## config.mk

```make
export PLATFORM = asap7
export DESIGN_NAME = laser_safety_ctrl
export DESIGN_NICKNAME = d
export VERILOG_FILES = /design/src/rtl/laser_safety_pkg.sv /design/src/rtl/safety_timer.sv /design/src/rtl/laser_safety_ctrl.sv
export SDC_FILE = /design/constraint.sdc
export NUM_CORES = 1
export LEC_CHECK = 0
export ABC_AREA = 1
export BUFFER_PORTS_ARGS = -buffer_cell BUFx2_ASAP7_75t_R
export CORE_UTILIZATION = 50
export CORNER = WC
export CTS_CLUSTER_DIAMETER = 8
export DETAILED_ROUTE_END_ITERATION = 12
export HOLD_SLACK_MARGIN = 3.0
export PLACE_DENSITY = 0.76
export SLEW_MARGIN = 20
export SYNTH_ARGS = -nofsm -noshare
export SYNTH_HDL_FRONTEND = slang
export SYNTH_HIERARCHICAL = 1
export SYNTH_MINIMUM_KEEP_SIZE = 0
export SYNTH_SLANG_ARGS = --single-unit
```

## constraint.sdc

```tcl
# times in ps, capacitances in fF
create_clock -name clk -period 1330 [get_ports clk]
set_clock_uncertainty 5 [all_clocks]
set_input_delay 199.5 -clock clk [delete_from_list [all_inputs] [get_ports clk]]
set_output_delay 199.5 -clock clk [all_outputs]
set_load 5 [all_outputs]
```

## src/rtl/laser_safety_pkg.sv

```systemverilog
// Shared constants for the laser safety sequencer.
//   - FSM state encodings (exported on ctrl_state)
//   - configuration staging register addresses
//   - bit positions inside fault_code ({rate, upper, lower})
//   - saturating increment used by the fault counter
package laser_safety_pkg;

    localparam int STATE_W = 3;

    localparam logic [STATE_W-1:0] ST_IDLE    = 3'd0;
    localparam logic [STATE_W-1:0] ST_APPLY   = 3'd1;
    localparam logic [STATE_W-1:0] ST_SETTLE  = 3'd2;
    localparam logic [STATE_W-1:0] ST_ARMED   = 3'd3;
    localparam logic [STATE_W-1:0] ST_FAULT   = 3'd4;
    localparam logic [STATE_W-1:0] ST_CLEAR   = 3'd5;
    localparam logic [STATE_W-1:0] ST_LOCKOUT = 3'd6;
    localparam logic [STATE_W-1:0] ST_LATCHED = 3'd7;

    localparam logic [1:0] CFG_PW_LOWER   = 2'd0;
    localparam logic [1:0] CFG_PW_UPPER   = 2'd1;
    localparam logic [1:0] CFG_RATE_LOWER = 2'd2;
    localparam logic [1:0] CFG_RESERVED   = 2'd3;

    localparam int FC_LOWER = 0;
    localparam int FC_UPPER = 1;
    localparam int FC_RATE  = 2;

    function automatic logic [7:0] sat_inc8(input logic [7:0] v);
        return (v == 8'hFF) ? v : v + 8'd1;
    endfunction

endpackage

```

## src/rtl/safety_timer.sv

```systemverilog
// Loadable down-counter shared by the timed states of laser_safety_ctrl.
// Ports:
//   clk, rst   system clock, async active-high reset
//   load       load load_val into the counter (a value of 0 is loaded as 1)
//   load_val   cycle count for the state being entered
//   done       high while the counter sits at terminal count 1, i.e. during
//              the last cycle of the timed interval
module safety_timer #(
    parameter int CNT_W = 16
) (
    input  logic             clk,
    input  logic             rst,
    input  logic             load,
    input  logic [CNT_W-1:0] load_val,
    output logic             done
);

    logic [CNT_W-1:0] count_q;
    logic [CNT_W-1:0] count_d;

    always_comb begin
        count_d = count_q;
        if (load) begin
            count_d = (load_val == '0) ? CNT_W'(1) : load_val;
        end else if (count_q != '0) begin
            count_d = count_q - CNT_W'(1);
        end
    end

    always_ff @(posedge clk or posedge rst) begin
        if (rst) begin
            count_q <= '0;
        end else begin
            count_q <= count_d;
        end
    end

    assign done = (count_q == CNT_W'(1));

endmodule

```

## src/rtl/laser_safety_ctrl.sv

```systemverilog
// Sequencer/configurator for the pulse-width/rate checker. Stages and
// validates limit registers, applies them atomically, arms the laser, disarms
// on any checker fail flag and runs the ack / timed clear / lockout recovery.
// Ports:
//   clk, rst                     system clock, async active-high reset
//   cfg_wr/cfg_addr/cfg_wdata    staging register write (addr 3 reserved)
//   arm_req, disarm_req          1-cycle host requests
//   ack_fault                    host acknowledge of a fault
//   fail_lower/upper/rate        checker fail flags (checker clock domain)
//   laser_ready                  laser enable (registered)
//   clear_fail                   checker fail clear (registered)
//   pw_lower_lim/pw_upper_lim/rate_lower_lim   active limits
//   fault_code                   {rate,upper,lower} captured at fault entry
//   fault_count                  saturating fault counter
//   cfg_err                      1-cycle pulse on rejected write or arm
//   ctrl_state                   current state encoding
//
// state   | meaning
// IDLE    | laser off, staging registers writable, waiting for arm_req
// APPLY   | one cycle: staging copied to the active limits
// SETTLE  | waiting SETTLE_CYCLES for the checker to see new limits
// ARMED   | laser_ready high
// FAULT   | fail seen, waiting for ack_fault
// CLEAR   | clear_fail held for CLEAR_HOLD cycles
// LOCKOUT | LOCKOUT_CYCLES hold-off before re-arm is possible
// LATCHED | too many faults, only rst leaves
module laser_safety_ctrl
    import laser_safety_pkg::*;
#(
    parameter int LIMIT_W        = 32,
    parameter int SETTLE_CYCLES  = 32,
    parameter int CLEAR_HOLD     = 16,
    parameter int LOCKOUT_CYCLES = 1000,
    parameter int MAX_FAULTS     = 4
) (
    input  logic               clk,
    input  logic               rst,
    input  logic               cfg_wr,
    input  logic [1:0]         cfg_addr,
    input  logic [LIMIT_W-1:0] cfg_wdata,
    input  logic               arm_req,
    input  logic               disarm_req,
    input  logic               ack_fault,
    input  logic               fail_lower,
    input  logic               fail_upper,
    input  logic               fail_rate,
    output logic               laser_ready,
    output logic               clear_fail,
    output logic [LIMIT_W-1:0] pw_lower_lim,
    output logic [LIMIT_W-1:0] pw_upper_lim,
    output logic [LIMIT_W-1:0] rate_lower_lim,
    output logic [2:0]         fault_code,
    output logic [7:0]         fault_count,
    output logic               cfg_err,
    output logic [2:0]         ctrl_state
);

    localparam int         TMR_W        = 16;
    localparam logic [7:0] MAX_FAULTS_C = 8'(MAX_FAULTS);

    logic [2:0] fail_raw;
    logic [2:0] fail_meta_q;
    logic [2:0] fail_sync_q;
    logic       fail_any;

    logic [STATE_W-1:0] state_q, state_d;
    logic [LIMIT_W-1:0] stg_pw_lower_q, stg_pw_lower_d;
    logic [LIMIT_W-1:0] stg_pw_upper_q, stg_pw_upper_d;
    logic [LIMIT_W-1:0] stg_rate_lower_q, stg_rate_lower_d;
    logic [LIMIT_W-1:0] act_pw_lower_q, act_pw_lower_d;
    logic [LIMIT_W-1:0] act_pw_upper_q, act_pw_upper_d;
    logic [LIMIT_W-1:0] act_rate_lower_q, act_rate_lower_d;
    logic [2:0]         fault_code_q, fault_code_d;
    logic [7:0]         fault_count_q, fault_count_d;
    logic               cfg_err_q, cfg_err_d;
    logic               laser_ready_q, laser_ready_d;
    logic               clear_fail_q, clear_fail_d;

    logic               cfg_valid;
    logic               fault_hit;
    logic               tmr_load;
    logic [TMR_W-1:0]   tmr_val;
    logic               tmr_done;

    assign fail_raw[FC_LOWER] = fail_lower;
    assign fail_raw[FC_UPPER] = fail_upper;
    assign fail_raw[FC_RATE]  = fail_rate;

    // Two-flop synchronizer per flag; the checker runs on a slower clock.
    always_ff @(posedge clk or posedge rst) begin
        if (rst) begin
            fail_meta_q <= '0;
            fail_sync_q <= '0;
        end else begin
            fail_meta_q <= fail_raw;
            fail_sync_q <= fail_meta_q;
        end
    end

    assign fail_any = |fail_sync_q;

    always_comb begin
        state_d          = state_q;
        stg_pw_lower_d   = stg_pw_lower_q;
        stg_pw_upper_d   = stg_pw_upper_q;
        stg_rate_lower_d = stg_rate_lower_q;
        act_pw_lower_d   = act_pw_lower_q;
        act_pw_upper_d   = act_pw_upper_q;
        act_rate_lower_d = act_rate_lower_q;
        fault_code_d     = fault_code_q;
        fault_count_d    = fault_count_q;
        cfg_err_d        = 1'b0;
        fault_hit        = 1'b0;

        if (cfg_wr) begin
            if (state_q == ST_IDLE) begin
                case (cfg_addr)
                    CFG_PW_LOWER:   stg_pw_lower_d   = cfg_wdata;
                    CFG_PW_UPPER:   stg_pw_upper_d   = cfg_wdata;
                    CFG_RATE_LOWER: stg_rate_lower_d = cfg_wdata;
                    default:        ;
                endcase
            end else begin
                cfg_err_d = 1'b1;
            end
        end

        // Validated against the post-write values so a write and an arm in
        // the same cycle behave as write-then-arm.
        cfg_valid = (stg_pw_lower_d < stg_pw_upper_d) &&
                    (stg_rate_lower_d > stg_pw_upper_d);

        case (state_q)
            ST_IDLE: begin
                if (arm_req) begin
                    if (cfg_valid) begin
                        state_d = ST_APPLY;
                    end else begin
                        cfg_err_d = 1'b1;
                    end
                end
            end
            ST_APPLY: begin
                act_pw_lower_d   = stg_pw_lower_q;
                act_pw_upper_d   = stg_pw_upper_q;
                act_rate_lower_d = stg_rate_lower_q;
                state_d          = ST_SETTLE;
            end
            ST_SETTLE: begin
                if (fail_any) begin
                    fault_hit = 1'b1;
                end else if (disarm_req) begin
                    state_d = ST_IDLE;
                end else if (tmr_done) begin
                    state_d = ST_ARMED;
                end
            end
            ST_ARMED: begin
                if (fail_any) begin
                    fault_hit = 1'b1;
                end else if (disarm_req) begin
                    state_d = ST_IDLE;
                end
            end
            ST_FAULT: begin
                if (ack_fault) begin
                    state_d = ST_CLEAR;
                end
            end
            ST_CLEAR: begin
                if (tmr_done) begin
                    state_d = ST_LOCKOUT;
                end
            end
            ST_LOCKOUT: begin
                if (tmr_done) begin
                    if (fail_any) begin
                        fault_hit = 1'b1;
                    end else begin
                        state_d      = ST_IDLE;
                        fault_code_d = '0;
                    end
                end
            end
            ST_LATCHED: begin
                state_d = ST_LATCHED;
            end
            default: begin
                state_d = ST_IDLE;
            end
        endcase

        if (fault_hit) begin
            fault_count_d = sat_inc8(fault_count_q);
            fault_code_d  = fail_sync_q;
            state_d       = (fault_count_d >= MAX_FAULTS_C) ? ST_LATCHED : ST_FAULT;
        end

        // Qualified with state_d so a fault or disarm drops the enable on the
        // same edge that leaves ARMED.
        laser_ready_d = (state_q == ST_ARMED) && (state_d == ST_ARMED);
        clear_fail_d  = (state_d == ST_CLEAR);
    end

    always_comb begin
        tmr_load = (state_d != state_q) &&
                   ((state_d == ST_SETTLE) || (state_d == ST_CLEAR) ||
                    (state_d == ST_LOCKOUT));
        case (state_d)
            ST_SETTLE: tmr_val = TMR_W'(SETTLE_CYCLES);
            ST_CLEAR:  tmr_val = TMR_W'(CLEAR_HOLD);
            default:   tmr_val = TMR_W'(LOCKOUT_CYCLES);
        endcase
    end

    safety_timer #(
        .CNT_W (TMR_W)
    ) u_timer (
        .clk      (clk),
        .rst      (rst),
        .load     (tmr_load),
        .load_val (tmr_val),
        .done     (tmr_done)
    );

    always_ff @(posedge clk or posedge rst) begin
        if (rst) begin
            state_q          <= ST_IDLE;
            stg_pw_lower_q   <= '0;
            stg_pw_upper_q   <= '0;
            stg_rate_lower_q <= '0;
            act_pw_lower_q   <= '0;
            act_pw_upper_q   <= '0;
            act_rate_lower_q <= '0;
            fault_code_q     <= '0;
            fault_count_q    <= '0;
            cfg_err_q        <= 1'b0;
            laser_ready_q    <= 1'b0;
            clear_fail_q     <= 1'b0;
        end else begin
            state_q          <= state_d;
            stg_pw_lower_q   <= stg_pw_lower_d;
            stg_pw_upper_q   <= stg_pw_upper_d;
            stg_rate_lower_q <= stg_rate_lower_d;
            act_pw_lower_q   <= act_pw_lower_d;
            act_pw_upper_q   <= act_pw_upper_d;
            act_rate_lower_q <= act_rate_lower_d;
            fault_code_q     <= fault_code_d;
            fault_count_q    <= fault_count_d;
            cfg_err_q        <= cfg_err_d;
            laser_ready_q    <= laser_ready_d;
            clear_fail_q     <= clear_fail_d;
        end
    end

    assign laser_ready    = laser_ready_q;
    assign clear_fail     = clear_fail_q;
    assign pw_lower_lim   = act_pw_lower_q;
    assign pw_upper_lim   = act_pw_upper_q;
    assign rate_lower_lim = act_rate_lower_q;
    assign fault_code     = fault_code_q;
    assign fault_count    = fault_count_q;
    assign cfg_err        = cfg_err_q;
    assign ctrl_state     = state_q;

endmodule

```

# Word-level counts from Yosys, hierarchy flattened
# Cells that the tools add are included.
# Widths: inputs -> output; s select.
[op_classes] addsub=2 n_lt_le_gt_ge=3 eq_ne=17 n_mux=40 n_reduce_logical=15
[ops] cell="$mux 32" count=9
[ops] cell="$mux 3" count=16
[ops] cell="$gt 32x32->1" count=1
[ops] cell="$lt 32x32->1" count=1
[ops] cell="$mux 16" count=2
[ops] cell="$pmux 3 s8" count=1
[ops] cell="$pmux 10 s2" count=1
[ops] cell="$eq 3x3->1 const B" count=6
[ops] cell="$eq 16x1->1 const B" count=1
[ops] cell="$logic_not 16->1" count=1
[ops] cell="$reduce_bool 16->1" count=1
[ops] cell="$sub 16x1->16 const B" count=1
[ops] cell="$eq 3x2->1 const B" count=4
[ops] cell="$mux 10" count=1
[ops] cell="$add 8x1->8 const B" count=1
[ops] cell="$eq 8x8->1 const B" count=1
[ops] cell="$ge 8x3->1 const B" count=1
[ops] cell="$mux 8" count=1
[ops] cell="$mux 1" count=7
[ops] cell="$reduce_bool 2->1" count=3
[ops] cell="$eq 3x1->1 const B" count=1
[ops] cell="$logic_and 1x1->1" count=3
[ops] cell="$logic_not 3->1" count=1
[ops] cell="$ne 3x3->1" count=1
[ops] cell="other kinds (10)" count=11
[totals] ff_bits=231 in_bits=43 word_cells=92

# Depth between registers and ports, before layout
# Gate-level depths: netlist (run 1).
[logic_depth] word_depth=15 ltp_mapped=26

# Hierarchy
# The synthesis (run 1) kept the hierarchy.
[modules_own_cells] module="laser_safety_ctrl" n_inst=1 cells_per_inst=1376 area_per_inst_um2=184.000
[modules_own_cells] module="safety_timer" n_inst=1 cells_per_inst=142 area_per_inst_um2=18.998

# Worst setup path before layout (run 1)
# OpenSTA, ideal clock, no wires.
[synth_path] kind="input to register" startpoint="input cfg_wr" endpoint="register u_timer.count_q[10]" setup_time_ps=36.8 arrival_ps=921.7 setup_slack_ps=366.5 cell_stages=24 path_cell_list="BUFx3 -> INVx1 -> NOR3x1 -> NAND2x1 -> BUFx3 -> BUFx3 -> NAND2x1 -> OAI21x1 -> XOR2x2 -> NAND2x1 -> NOR2x1 -> NAND2x1 -> AOI21x1 -> OAI21x1 -> NAND2x1 -> NOR2x1 -> AOI21x1 -> AOI21x1 -> AOI21x1 -> BUFx4f -> INVx2 -> OAI21x1 -> BUFx6f -> OAI21x1"
[synth_via] elab_chain_len=12 elab_cells_between_ends=19 cone_classes="order compare (2); eq/ne (4); mux (8); reduce/logical (5)"
[synth_rtl] element="from (decl)" line_no="laser_safety_ctrl.sv:38" source="input logic cfg_wr,"
[synth_rtl] element="$mux 32" line_no="laser_safety_ctrl.sv:115" source="if (cfg_wr) begin"
[synth_rtl] element="$lt 32x32->1 or $gt 32x32->1 (tied branches)" line_no="laser_safety_ctrl.sv:130, laser_safety_ctrl.sv:131"
[synth_rtl] element="$logic_and 1x1->1 *" line_no="laser_safety_ctrl.sv:130" source="cfg_valid = (stg_pw_lower_d < stg_pw_upper_d) &&"
[synth_rtl] element="$mux 3 *" line_no="laser_safety_ctrl.sv:136" source="if (cfg_valid) begin"
[synth_rtl] element="$mux 3 *" line_no="laser_safety_ctrl.sv:135" source="if (arm_req) begin"
[synth_rtl] element="$pmux 3 s8 *" line_no="laser_safety_ctrl.sv:133" source="case (state_q)"
[synth_rtl] element="$mux 3 *" line_no="laser_safety_ctrl.sv:193" source="if (fault_hit) begin"
[synth_rtl] element="$eq 3x2->1 or $eq 3x3->1 (tied branches)" line_no="laser_safety_ctrl.sv:207" source="((state_d == ST_SETTLE) || (state_d == ST_CLEAR) ||"
[synth_rtl] element="$logic_or 1x1->1 (2 in a row)" line_no="laser_safety_ctrl.sv:207"
[synth_rtl] element="$logic_and 1x1->1 *" line_no="laser_safety_ctrl.sv:206" source="tmr_load = (state_d != state_q) &&"
[synth_rtl] element="net tmr_load" line_no="laser_safety_ctrl.sv:81" source="logic tmr_load;"
[synth_rtl] element="$mux 16 or $reduce_bool 2->1 (tied branches)"
[synth_rtl] element="to (signal assigned)" line_no="safety_timer.sv:34" source="count_q <= count_d;"
[synth_rtl] element="to (decl)" line_no="safety_timer.sv:18" source="logic [CNT_W-1:0] count_q;"
# The timed path passes the listed nets; every way through them passes the cells marked *.
# A chain may end at the register's enable or synchronous reset.

# Worst setup path in the final report (run 1)
[layout_path] startpoint="register state_q[2] (netlist: ctrl_state[2])" endpoint="register u_timer.count_q[11]"
[layout_via] elab_chain_len=14 elab_cells_between_ends=41 cone_classes="order compare (2); eq/ne (11); mux (21); reduce/logical (7)"
[layout_rtl] element="from (decl)" line_no="laser_safety_ctrl.sv:66" source="logic [STATE_W-1:0] state_q, state_d;"
[layout_rtl] element="from (signal assigned)" line_no="laser_safety_ctrl.sv:241" source="state_q <= state_d;"
[layout_rtl] element="$logic_not 3->1 *" line_no="laser_safety_ctrl.sv:116" source="if (state_q == ST_IDLE) begin"
[layout_rtl] element="$mux 32 *" line_no="laser_safety_ctrl.sv:116"
[layout_rtl] element="$mux 32 *" line_no="laser_safety_ctrl.sv:115"
[layout_rtl] element="net stg_pw_upper_d[15]" line_no="laser_safety_ctrl.sv:68" source="logic [LIMIT_W-1:0] stg_pw_upper_q, stg_pw_upper_d;"
[layout_rtl] element="$lt 32x32->1 or $gt 32x32->1 (tied branches)" line_no="laser_safety_ctrl.sv:130, laser_safety_ctrl.sv:131"
[layout_rtl] element="$logic_and 1x1->1 *" line_no="laser_safety_ctrl.sv:130"
[layout_rtl] element="$mux 3 *" line_no="laser_safety_ctrl.sv:136"
[layout_rtl] element="$mux 3 *" line_no="laser_safety_ctrl.sv:135"
[layout_rtl] element="$pmux 3 s8 *" line_no="laser_safety_ctrl.sv:133"
[layout_rtl] element="$mux 3 *" line_no="laser_safety_ctrl.sv:193"
[layout_rtl] element="$eq 3x2->1 or $eq 3x3->1 (tied branches)" line_no="laser_safety_ctrl.sv:207"
[layout_rtl] element="$logic_or 1x1->1 (2 in a row)" line_no="laser_safety_ctrl.sv:207"
[layout_rtl] element="$logic_and 1x1->1 *" line_no="laser_safety_ctrl.sv:206"
[layout_rtl] element="net tmr_load" line_no="laser_safety_ctrl.sv:81"
[layout_rtl] element="$mux 16 or $reduce_bool 2->1 (tied branches)"
# Marked as above.

==> results of run 1 <==
[per-layer routing]
| layer | vias to the layer above | global-route usage, % | routed length, µm |
|---|---|---|---|
| M2 | 7425 | 24.52 | 1585 |
| M6 | 0 | 0 | 0 |
| M3 | 694 | 19.88 | 1924 |
| M5 | 0 | 2.538 | 161 |
| M4 | 132 | 2.874 | 423 |
| M7 | - | 0 | 0 |
| M1 | 5158 | - | - |
[power by group]
| part | switching, mW | leakage, nW | internal, mW |
|---|---|---|---|
| sequential | 0.0160 | 539 | 0.147 |
| clock | 0.0573 | 137 | 0.0815 |
| combinational | 0.0807 | 1770 | 0.0528 |
[worst max-delay path: stages, from the launching register on]
cell         delay [ps]
DFFASRHQNx1         151
NAND3x2             134
NOR2x2               96
BUFx6f               60
BUFx6f               41
NAND2x1              29
NAND2x2              28
XNOR2x2              50
NOR2x1               22
NAND2x1              35
NOR2x1               33
NAND2x1              31
NOR2x1               21
NOR2x1               28
NAND2x1              19
NOR2x1               24
AOI21x1              24
AOI21x1              30
AOI21x1              26
INVx2                33
OAI21x1              86
OAI21x1              40
[layout make-up]
class / instances / area [µm²]
clock buffer: 51 / 7.436
inverter: 304 / 13.62
tie: 248 / 10.85
multi-input combinational: 928 / 96.97
clock inverter: 2 / 0.1750
sequential: 231 / 87.57
fill: 2183 / 165.0
tap: 148 / 4.316
timing repair buffer: 181 / 15.40
[state kept, by name, indices dropped and copies added (netlist names), 8 cells and up]
register          cells
stg_rate_lower_q     32
rate_lower_lim       32
stg_pw_upper_q       32
pw_upper_lim         32
stg_pw_lower_q       32
fault_count           8
u_timer/count_q      16
pw_lower_lim         32
[logic make-up (layout without fill, tap and decap cells)]
group / after synthesis / count (layout) / share of synthesized area, %
other: 3 / 248 / 0.06464
AOI/OAI and AO/OA: 318 / 318 / 17.19
buffers and inverters: 356 / 538 / 9.028
adders and majority gates: 5 / 5 / 0.3232
and+or+nand+nor: 545 / 545 / 25.49
xor gates and xnor gates: 60 / 60 / 4.762
DFF: 231 / 231 / 43.14
[placed cells by master (no fill, tap or decap), drive strengths merged]
cell type | netlist | layout
AOI22 | 1 | 1
OR5 | 1 | 1
AND4 | 3 | 3
AO22 | 2 | 2
AND2 | 18 | 18
AOI21 | 40 | 40
XNOR2 | 21 | 21
BUF | 52 | 232
OAI22 | 5 | 5
INV | 304 | 306
TIELO | 1 | 17
NOR3 | 5 | 5
XOR2 | 39 | 39
OR3 | 3 | 3
OAI21 | 146 | 146
AO21 | 50 | 50
AND3 | 8 | 8
NAND2 | 334 | 334
MAJ | 5 | 5
OA221 | 1 | 1
OR2 | 4 | 4
NAND3 | 17 | 17
OA211 | 1 | 1
TIEHI | 2 | 231
OR4 | 4 | 4
DFFASRHQN | 231 | 231
OA21 | 72 | 72
NOR2 | 148 | 148
[worst min path at each step]
stage	cells after the start	slack, ps	endpoint
finish	1	43	fail_meta_q[0]
global route	1	29	fail_meta_q[1]
CTS	1	36	fail_meta_q[1]
detailed placement	1	63	fail_sync_q[1]
global placement	1	63	fail_sync_q[2]
floorplan	1	62	fail_sync_q[0]
[through the flow]
| step | cells | worst slack, ps | total power [mW] | utilization [%] | hold slack, ps |
|---|---|---|---|---|---|
| 2_1_floorplan | 1763 | 85.26 | 0.2785 | - | 62.23 |
| 3_3_place_gp | 2028 | 203.1 | 0.2981 | 56.28 | 62.64 |
| 3_5_place_dp | 2032 | 195.8 | 0.3003 | 56.49 | 63.25 |
| 4_1_cts | 2085 | 204.1 | 0.4394 | 58.39 | 36.38 |
| 5_1_grt | 2093 | 177.2 | 0.4542 | 58.88 | 29.26 |
| 6_report | 2093 | 221.7 | 0.4379 | 58.88 | 42.66 |
==> results by group, run 1 <==
Status
  • Status: finished, final reports clean

Critical path
  • Worst Setup Start Kind: flop
  • Setup crit end: u_timer/count_q[11]
  • Critical path class: flop to flop
  • CP arrival: approximately 1200 ps
  • Setup crit start: ctrl_state[2]
  • R2r endpoint: u_timer/count_q[11]
  • Reg-to-reg slack, setup: 222 ps
  • Reg2Reg Depth: 21
  • RR Startpoint: ctrl_state[2]
  • Crit path capture type: flop
  • CP Max Fanout: 18
  • CP required: about 1400 ps

Clocking
  • CTS resizes: 0
  • CTS root buffer: BUFx4
  • CTS buffer count: 30
  • Reg clk slew, reported paths: 23 ps
  • CTS tree: built
  • Hold buffers post-CTS: 0
  • Number of setup buffers added after CTS: 0
  • Skew-Pair Late Insertion Delay: 152 ps
  • Htree depth: 1
  • Clock Tree Buf Depth: 3
  • Clock sinks: between 200 and 250

Drt
  • Detail Route Antenna Nets: 0
  • Avg WL per Cell: 1.957 µm
  • Vias per cell: 6.407
  • Number of remaining DRC errors: 0
  • Post-Route WL: 4096 µm
  • DR vias: roughly 13,000
  • DRT Pass-1 Iters: 4
  • Initial DRC Count: 305

Hold path
  • Worst hold start: fail_lower
  • Min-delay worst type: input pin to flop

Floorplanning
  • Starting Density: 50.58%
  • Core ar.: 401.4 µm²
  • Die Y: 22.15 µm
  • Top Ports: 156
  • Die X: ~22 µm
  • FP Rows: between 70 and 80
  • Die area: 490.6 µm²

Synth
  • Seq cells post-synth: around 230
  • Post-synthesis async set-or-reset flop share: 100.0%
  • Synth top area share: between 40% and 50%
  • Number of distinct library cells after synthesis: 43
  • Count leader, synth: NAND2x1
  • Syn Inst Count: 1,518
  • Mapped Area: 203.0 µm²
  • Largest area contributor in the netlist: DFFASRHQNx1
  • Seq/Total Area, Yosys: 43.14%
  • Ys flop type: DFFASRHQNx1
  • Largest cells by area after synthesis: DFFASRHQNx1 43%, NAND2x1 13%, OAI21x1 8.4%
  • Commonest cells post-synth: 307 x NAND2x1, 292 x INVx1, 231 x DFFASRHQNx1
  • YS warnings: 33
  • Mean Syn Cell Area: roughly 0.13 µm²

Power
  • Pwr dens: approximately 1900 nW/µm²
  • Worst VDD drop: 810.0 µV
  • Leak Pwr: approximately 2400 nW

STA
  • # setup viols final: 0
  • Setup TNS: 0 ps
  • Final-report max-slew violation count: 0
  • Headroom to the max-slew limit: 28.37%
  • Unrepaired setup endpoints after global routing: no
  • Highest Clock Rate: around 0.90 GHz
  • Minimum clock period: 1108 ps
  • Hold Fails Final Rpt: 0
  • Final Cycle Share: 83.33%
  • Slew @ Worst Pin: 229.2 ps

Layout
  • Synthesis-to-layout area growth: 16.42%
  • Share of cells above drive strength 1: ~23%
  • Ant. Diodes: 0
  • Final layout net count: between 1,500 and 2,000
  • Final Instance Area: 236.3 µm²

Placement
  • Port Buf Inserts: 155
  • Placed cell area: 226.7 µm²
  • Hpwl dp: roughly 3100 µm
  • GPL Wtd Cong: 0.5919

Global route
  • Largest net degree at the start of global routing: between 80 and 90
  • First-pass GRT wire length: 6434 µm
  • Global Route Usage Sum: between 10% and 20%
  • Grt total ovfl: 0
  • Vias in the first global route: 12,630

Job
  • Max Cap Violations: 0
(Power assumes the default switching activity.)
==> run 2, diff against run 1 <==
ABC_AREA = 0   (was 1)
PLACE_DENSITY = 0.79   (was 0.76)
clock period = 919 ps   (was 1330 ps; I/O delays follow)
==> run 2 against run 1 <==
  * Final cell count shrank 4.5%
  * Worst hold slack lost 26 ps
  * Synthesized area grew 1.2%
  * Power grew 47%
  * Global-route usage grew 0.73 points
  * Largest cell class unchanged
  * Sequential power grew 49%
  * Flip-flop and latch count is the same
  * Largest power group unchanged
  * Design area is essentially flat
  * Synthesized cell count shrank 3.6%
  * Count of clock-buffer cells in the layout is the same
==> results by group, run 2 <==
Synth
  • Seq cells post-synth: 231 (unchanged)
  • Mapped Area: 205.5 µm² (+1.2%)
  • Mean Syn Cell Area: 0.1404 µm² (+5.0%)
  • Largest area contributor in the netlist: DFFASRHQNx1
  • Largest cells by area after synthesis: DFFASRHQNx1 43%, OA21x2 6.2%, NAND2x1 5.5%
  • Area share of and/or/nand/nor cells after synthesis: 18.78% (-6.7 points)
  • Ys flop type: DFFASRHQNx1
  • XOR/XNOR Fraction of Synth Area: 4.669% (-0.093 points)
  • Syn Inst Count: 1,464 (-3.6%)
  • YS warnings: 33 (unchanged)
  • Count leader, synth: INVx1
  • Largest family of logic cells by synthesized area: compound AO/OA/AOI/OAI gates
  • Seq/Total Area, Yosys: 42.62% (-0.52 points)
  • Synth top area share: 42.62% (-0.52 points)
  • Post-synthesis async set-or-reset flop share: 100.0% (unchanged)
  • Adder-Cell Fraction of Synth Area: 1.213% (+0.89 points)
  • Area fraction in compound gates after synthesis: 22.98% (+5.8 points)
  • Number of distinct library cells after synthesis: 50 (+16%)
  • Commonest cells post-synth: 232 x INVx1, 231 x DFFASRHQNx1, 130 x NAND2x1

Clocking
  • Clock sinks: 231 (unchanged)
  • CTS tree: built
  • Number of setup buffers added after CTS: 0 (unchanged)
  • Skew-Pair Late Insertion Delay: 153 ps (about the same)
  • Clock Tree Buf Depth: 3 (unchanged)
  • CTS buffer count: 30 (unchanged)
  • CTS root buffer: BUFx4
  • Reg clk slew, reported paths: 24 ps (about the same)
  • Htree depth: 1 (unchanged)
  • CTS resizes: 0 (unchanged)

Critical path
  • Crit path cell chain: BUFx2 > NAND2x2 > OR4x1 > BUFx2 > AO21x1 > OR3x1 > AND5x1 > AOI221x1 > AO211x2 > AND5x1 > OR4x1 > AOI21x1
  • Setup crit end: ctrl_state[0]
  • CP Max Fanout: 16 (-2)
  • CP required: 1035 ps (-394 ps)
  • R2r endpoint: ctrl_state[0]
  • CP arrival: 936 ps (-272 ps)
  • Reg2Reg Depth: 12 (-43%)
  • Crit path capture type: flop
  • Worst Setup Start Kind: flop
  • Crit-path max cell delay: 103 ps (-48 ps)
  • RR Startpoint: ctrl_state[0]
  • Critical path class: flop to flop
  • Slowest cell on crit path: DFFASRHQNx1
  • Setup crit start: ctrl_state[0]
  • Reg-to-reg slack, setup: 99 ps (-123 ps)

Power
  • Worst VDD drop: 1479 µV (+83%)
  • Tot Pwr: 643.7 µW (+47%)
  • Leak Pwr: 2494 nW (+1.8%)
  • Pwr dens: 2726 nW/µm² (+47%)

Layout
  • Share of cells above drive strength 1: 30.96% (+8.3 points)
  • Area taken by multi-input logic gates: 97.88 µm² (+0.93%)
  • # fillers: 2,056 (-5.8%)
  • Sequential cell area: 87.57 µm² (unchanged)
  • Final layout net count: 1,872 (-4.8%)
  • Final Non-Filler Cells: 1,999 (-4.5%)
  • Ant. Diodes: 0 (unchanged)
  • Synthesis-to-layout area growth: 14.94%
  • Commonest cells after routing, fill and taps aside: 231 x DFFASRHQNx1, 231 x TIEHIx1, 230 x INVx1, 194 x BUFx2, 130 x NAND2x1
  • Final Util: 58.53% (-0.35 points)

STA
  • Setup TNS: 0 ps (unchanged)
  • Hold Fails Final Rpt: 0 (unchanged)
  • Highest Clock Rate: 1.220 GHz (+35%)
  • # setup viols final: 0 (unchanged)
  • Headroom to the max-slew limit: 24.13% (-4.2 points)
  • Final Cycle Share: 89.21% (+5.9 points)
  • Slew @ Worst Pin: 242.8 ps (+13.56 ps)
  • Minimum clock period: 819.8 ps (-288.4 ps)
  • Final-report max-slew violation count: 0 (unchanged)
  • Unrepaired setup endpoints after global routing: no

Floorplanning
  • FP Rows: 74 (unchanged)
  • Top Ports: 156 (unchanged)
  • Core ar.: 403.5 µm² (+0.54%)
  • Die Y: 22.27 µm (+0.55%)
  • Starting Density: 50.92% (+0.34 points)
  • Die X: 22.27 µm (+0.55%)
  • Die area: 496.0 µm² (+1.1%)

Drt
  • Post-Route WL: 4599 µm (+12%)
  • DRT Pass-1 Iters: 4 (unchanged)
  • WL M4: 589 µm (+39%)
  • M2 Routed Length: 1573 µm (-0.76%)
  • Number of remaining DRC errors: 0 (unchanged)
  • DR vias: 15,080 (+12%)
  • Initial DRC Count: 491 (+61%)
  • Avg WL per Cell: 2.301 µm (+18%)
  • M3 WL: 2254 µm (+17%)
  • Vias per cell: 7.541 (+18%)
  • Detail Route Antenna Nets: 0 (unchanged)

Global route
  • Global Route Usage Sum: 10.85% (+0.73 points)
  • Grt total ovfl: 0 (unchanged)
  • Vias in the first global route: 13,480 (+6.8%)
  • Largest net degree at the start of global routing: 88 (+7.3%)
  • First-pass GRT wire length: 7121 µm (+11%)

Job
  • Max Cap Violations: 0 (unchanged)

Placement
  • Dpl cells: 1,934 (-4.8%)
  • Port Buf Inserts: 155 (unchanged)
  • GPL Wtd Cong: 0.5901 (-0.30%)
  • Hpwl dp: 3376 µm (+8.9%)

Hold path
  • Min-delay worst type: input pin to asynchronous set/reset pin

Status
  • Status: finished, final reports clean
## run 2: cell count changes after synthesis, moves of 24 or more
| cell | previous run | this run |
|---|---|---|
| AO21x1 | 50 | 89 |
| AO221x1 | 0 | 26 |
| NOR2x1 | 142 | 20 |
| AND3x1 | 8 | 48 |
| AND4x1 | 3 | 65 |
| INVx1 | 292 | 232 |
| BUFx2 | 34 | 95 |
| NAND2x1 | 307 | 130 |
| OAI21x1 | 146 | 10 |
| OA21x2 | 72 | 125 |
| OR5x1 | 1 | 26 |
| NAND2x2 | 27 | 3 |
## run 2: cell families after synthesis
logic type | Yosys count
and+or+nand+nor | 405
buffers and inverters | 350
AOI/OAI and AO/OA | 397
DFF | 231
xor gates and xnor gates | 59
adders and majority gates | 19
other | 3
## run 2: stage by stage
step,hold WS [ps],setup slack [ps],instance area (µm²)
after floorplan,62.23,185.3,216.2
after global placement,62.99,79.41,225.8
after detailed placement,63.65,72.46,225.8
after CTS,5.309,104.7,234.4
after global routing,3.492,76.48,236.2
final,16.83,99.18,236.2
## run 2: where the power goes
group | total (mW) | switching (mW) | internal (mW) | leakage [nW]
Combinational | 0.183 | 0.100 | 0.0805 | 1800
Clock | 0.217 | 0.0844 | 0.133 | 155
Sequential | 0.244 | 0.0225 | 0.221 | 538
Total | 0.644 | 0.207 | 0.434 | 2490
## run 2: worst min-delay path by stage
stage | end | slack (ps) | cells after the start
CTS | fail_meta_q[0] | 5 | 2
floorplan | fail_sync_q[0] | 62 | 1
global route | clear_fail | 3 | 3
global placement | fail_sync_q[0] | 63 | 1
finish | clear_fail | 17 | 3
detailed placement | fail_sync_q[0] | 64 | 1
## run 2: cell type report
cell class,instances,area share [%]
Sequential cell,231,37.08
Timing Repair Buffer,204,7.118
Inverter,234,4.389
Tie cell,248,4.593
Multi-Input combinational cell,880,41.44
Tap cell,148,1.827
Clock buffer,51,3.445
Clock inverter,3,0.1050
## run 2: what timing repair did
| item | 4_1_cts | 5_1_grt |
|---|---|---|
| setup endpoints to repair | 0 | 0 |
| hold buffers | 3 | 4 |
| endpoints found under the hold margin | 3 | 4 |
## run 2: layer usage
layer | GRT usage, % | up-vias | share of wire, %
M1 | - | 5498 | -
M2 | 25.23 | 8251 | 34
M3 | 21.79 | 1155 | 49
M4 | 3.222 | 171 | 13
M5 | 2.959 | 0 | 4.0
M6 | 0 | 0 | 0
M7 | 0 | - | 0
## run 2: critical path, delay by kind of cell, from the launching register on
family	cells	cell delay [ps]
AO/OA/AOI/OAI	4	166
buffers and inverters	2	149
flip-flops	1	103
AND/OR/NAND/NOR	6	361
==> run 3, diff against run 2 <==
CORE_MARGIN = 3   (was unset)
SETUP_SLACK_MARGIN = 10.0   (was unset)
==> run 3 against run 2 <==
  * Design area decreased by 0.37%
  * Register-to-register slack improved by 6 ps
  * Utilization down 0.22 points
  * Maximum frequency increased by 0.80%
  * Non-clock buffer count grew 2
  * Global-route usage down 2.7 points
  * Highest routed layer unchanged
  * Wire length increased by 6.7%
  * Worst hold slack worse by 2.6 ps
  * Combinational power hardly changed
  * Critical endpoint is now u_timer/count_q[0]
  * Sequential share of layout area grew 0.14 points
  * Via count up 0.29%
  * Power is 2.8% lower
  * Largest cell class unchanged
==> results by group, run 3 (same netlist as run 2, synthesis figures left out) <==
Status
  • Status: finished, final reports clean

Floorplanning
  • Top Ports: 156 (unchanged)
  • Core ar.: 403.5 µm² (unchanged)
  • Die Y: 26.27 µm (+18%)
  • Die area: 690.2 µm² (+39%)
  • FP Rows: 74 (unchanged)
  • Die X: 26.27 µm (+18%)
  • Starting Density: 50.92% (unchanged)

Placement
  • Port Buf Inserts: 155 (unchanged)
  • GPL Wtd Cong: 0.5797 (-1.8%)
  • Dpl cells: 1,936 (+0.10%)
  • Placed cell area: 225.6 µm² (about the same)
  • Hpwl dp: 3711 µm (+9.9%)
  • Post-place setup slack: 85.92 ps (+13.46 ps)

Layout
  • Commonest cells after routing, fill and taps aside: 231 x DFFASRHQNx1, 231 x TIEHIx1, 230 x INVx1, 199 x BUFx2, 130 x NAND2x1
  • Final Non-Filler Cells: 1,997 (-0.10%)
  • Final layout net count: 1,873 (+0.053%)
  • Ant. Diodes: 0 (unchanged)
  • Final Util: 58.31% (-0.22 points)
  • Final Instance Area: 235.3 µm² (-0.37%)
  • Synthesis-to-layout area growth: 14.51%
  • Share of cells above drive strength 1: 30.88% (-0.075 points)

Drt
  • Post-Route WL: 4906 µm (+6.7%)
  • DR vias: 15,120 (+0.29%)
  • Number of remaining DRC errors: 0 (unchanged)
  • M3 WL: 2371 µm (+5.2%)
  • Detail Route Antenna Nets: 0 (unchanged)
  • WL M4: 637 µm (+8.1%)
  • DRT Pass-1 Iters: 4 (unchanged)
  • Initial DRC Count: 357 (-27%)
  • Avg WL per Cell: 2.457 µm (+6.8%)
  • Vias per cell: 7.571 (+0.39%)
  • M2 Routed Length: 1660 µm (+5.5%)

Clocking
  • Clock Tree Buf Depth: 3 (unchanged)
  • Htree depth: 1 (unchanged)
  • CTS buffer count: 29 (-3.3%)
  • Number of setup buffers added after CTS: 0 (unchanged)
  • Reg clk slew, reported paths: 23 ps (about the same)
  • CTS tree: built
  • Skew-Pair Late Insertion Delay: 150 ps (-3 ps)
  • CTS resizes: 0 (unchanged)
  • CTS root buffer: BUFx4
  • Hold buffers post-CTS: 3 (unchanged)
  • Clock sinks: 231 (unchanged)

STA
  • # setup viols final: 0 (unchanged)
  • Headroom to the max-slew limit: 35.89% (+12 points)
  • Setup TNS: 0 ps (unchanged)
  • Slew @ Worst Pin: 205.1 ps (-37.63 ps)
  • Highest Clock Rate: 1.230 GHz (+0.80%)
  • Final-report max-slew violation count: 0 (unchanged)
  • Final worst slack: 105.7 ps (+6.486 ps)
  • Unrepaired setup endpoints after global routing: no
  • Hold Fails Final Rpt: 0 (unchanged)
  • Final Cycle Share: 88.50% (-0.71 points)
  • Minimum clock period: 813.3 ps (-6.486 ps)

Global route
  • First-pass GRT wire length: 7452 µm (+4.6%)
  • Vias in the first global route: 13,560 (+0.53%)
  • Grt total ovfl: 0 (unchanged)
  • Global Route Usage Sum: 8.175% (-2.7 points)
  • GR Layer Usage M2: 18.03% (-7.2 points)
  • Busiest grt layer: M2
  • GR Util M3: 16.33% (-5.5 points)
  • GRT M4 Usage: 3.054% (-0.17 points)
  • Largest net degree at the start of global routing: 90 (+2.3%)

Power
  • Sequential group share of total power: 39.1% (+1.2 points)
  • Worst VDD drop: 1435 µV (-3.0%)
  • Pwr dens: 2659 nW/µm² (-2.5%)
  • Switching pwr: 205.9 µW (-0.67%)
  • Switching power share of the total: 32.91% (+0.72 points)
  • Cell internal pwr: 417.2 µW (-3.9%)
  • Leak Pwr: 2479 nW (-0.60%)
  • Clk network pwr share: 31.5% (-2.2 points)
  • Logic pwr share: 29.4% (+1.0 points)

Critical path
  • Critical path class: flop to flop
  • Crit path cell chain: AND4x1 > AND4x1 > AOI21x1 > OR3x1 > INVx1 > AND4x1 > AOI21x1 > NAND2x1 > OA21x2 > OR4x1 > OR5x1 > OAI21x1 > AO22x1
  • Cell family with most CP delay: simple AND/OR/NAND/NOR gates
  • CP Max Fanout: 10 (-6)
  • CP arrival: 952 ps (+16 ps)
  • Worst Setup Start Kind: flop
  • Crit path capture type: flop
  • CP required: 1058 ps (+22 ps)
  • Critical path buffers and inverters: 1 (-1)
  • Crit-path max cell delay: 109 ps (+7 ps)
  • Most frequent cell on the critical path: AND4x1
  • Slowest cell on crit path: DFFASRHQNx1

Hold path
  • Min-delay worst type: input pin to flop

Job
  • Max Cap Violations: 0 (unchanged)
-- run 3: cell count changes in the layout (fill, tap and decap cells not counted), sizes merged --
| cell | previous run | this run |
|---|---|---|
| BUF | 255 | 253 |
-- run 3: layout make-up --
type | count | area (µm²)
clock inverters | 3 | 0.2187
fillers | 2063 | 168.2
flip-flops and latches | 231 | 87.57
inverters | 234 | 10.38
multi-input cells | 880 | 97.88
tie cells | 248 | 10.85
clock buffers | 47 | 7.173
well taps | 148 | 4.316
repair buffers | 206 | 16.91
-- run 3: path summary, 6_finish.rpt --
path	slack, ps	cells after the start	to	start
worst min-delay path	14	2	fail_meta_q[2]	fail_rate
max in group asynchronous	643	7	stg_pw_upper_q[6]	rst
min in group asynchronous	22	3	clear_fail	rst
worst min register to register	58	1	fail_sync_q[2]	fail_meta_q[2]
worst max register to register	106	13	u_timer/count_q[0]	u_timer/count_q[8]
worst max-delay path	106	13	u_timer/count_q[0]	u_timer/count_q[8]
-- run 3: per-layer routing --
| layer | vias up | share of wire [%] |
|---|---|---|
| M1 | 5493 | - |
| M2 | 8334 | 34 |
| M3 | 1122 | 48 |
| M4 | 170 | 13 |
| M5 | 0 | 4.8 |
| M6 | 0 | 0 |
| M7 | - | 0 |
-- run 3: metrics by stage --
stage / power, mW / hold slack (ps)
after floorplan: 0.3936 / 62.23
after detailed placement: 0.4305 / 63.29
final: 0.6255 / 14.28
after CTS: 0.6268 / 7.541
after global placement: 0.4284 / 63.69
after global routing: 0.6464 / 3.362
-- run 3: power by group through the flow --
stage / registers, mW / logic, mW / clock network, mW
final: 0.245 / 0.184 / 0.197
after global routing: 0.247 / 0.193 / 0.207
after CTS: 0.245 / 0.183 / 0.199
after detailed placement: 0.249 / 0.182 / 0
after global placement: 0.248 / 0.180 / 0
after floorplan: 0.244 / 0.150 / 0
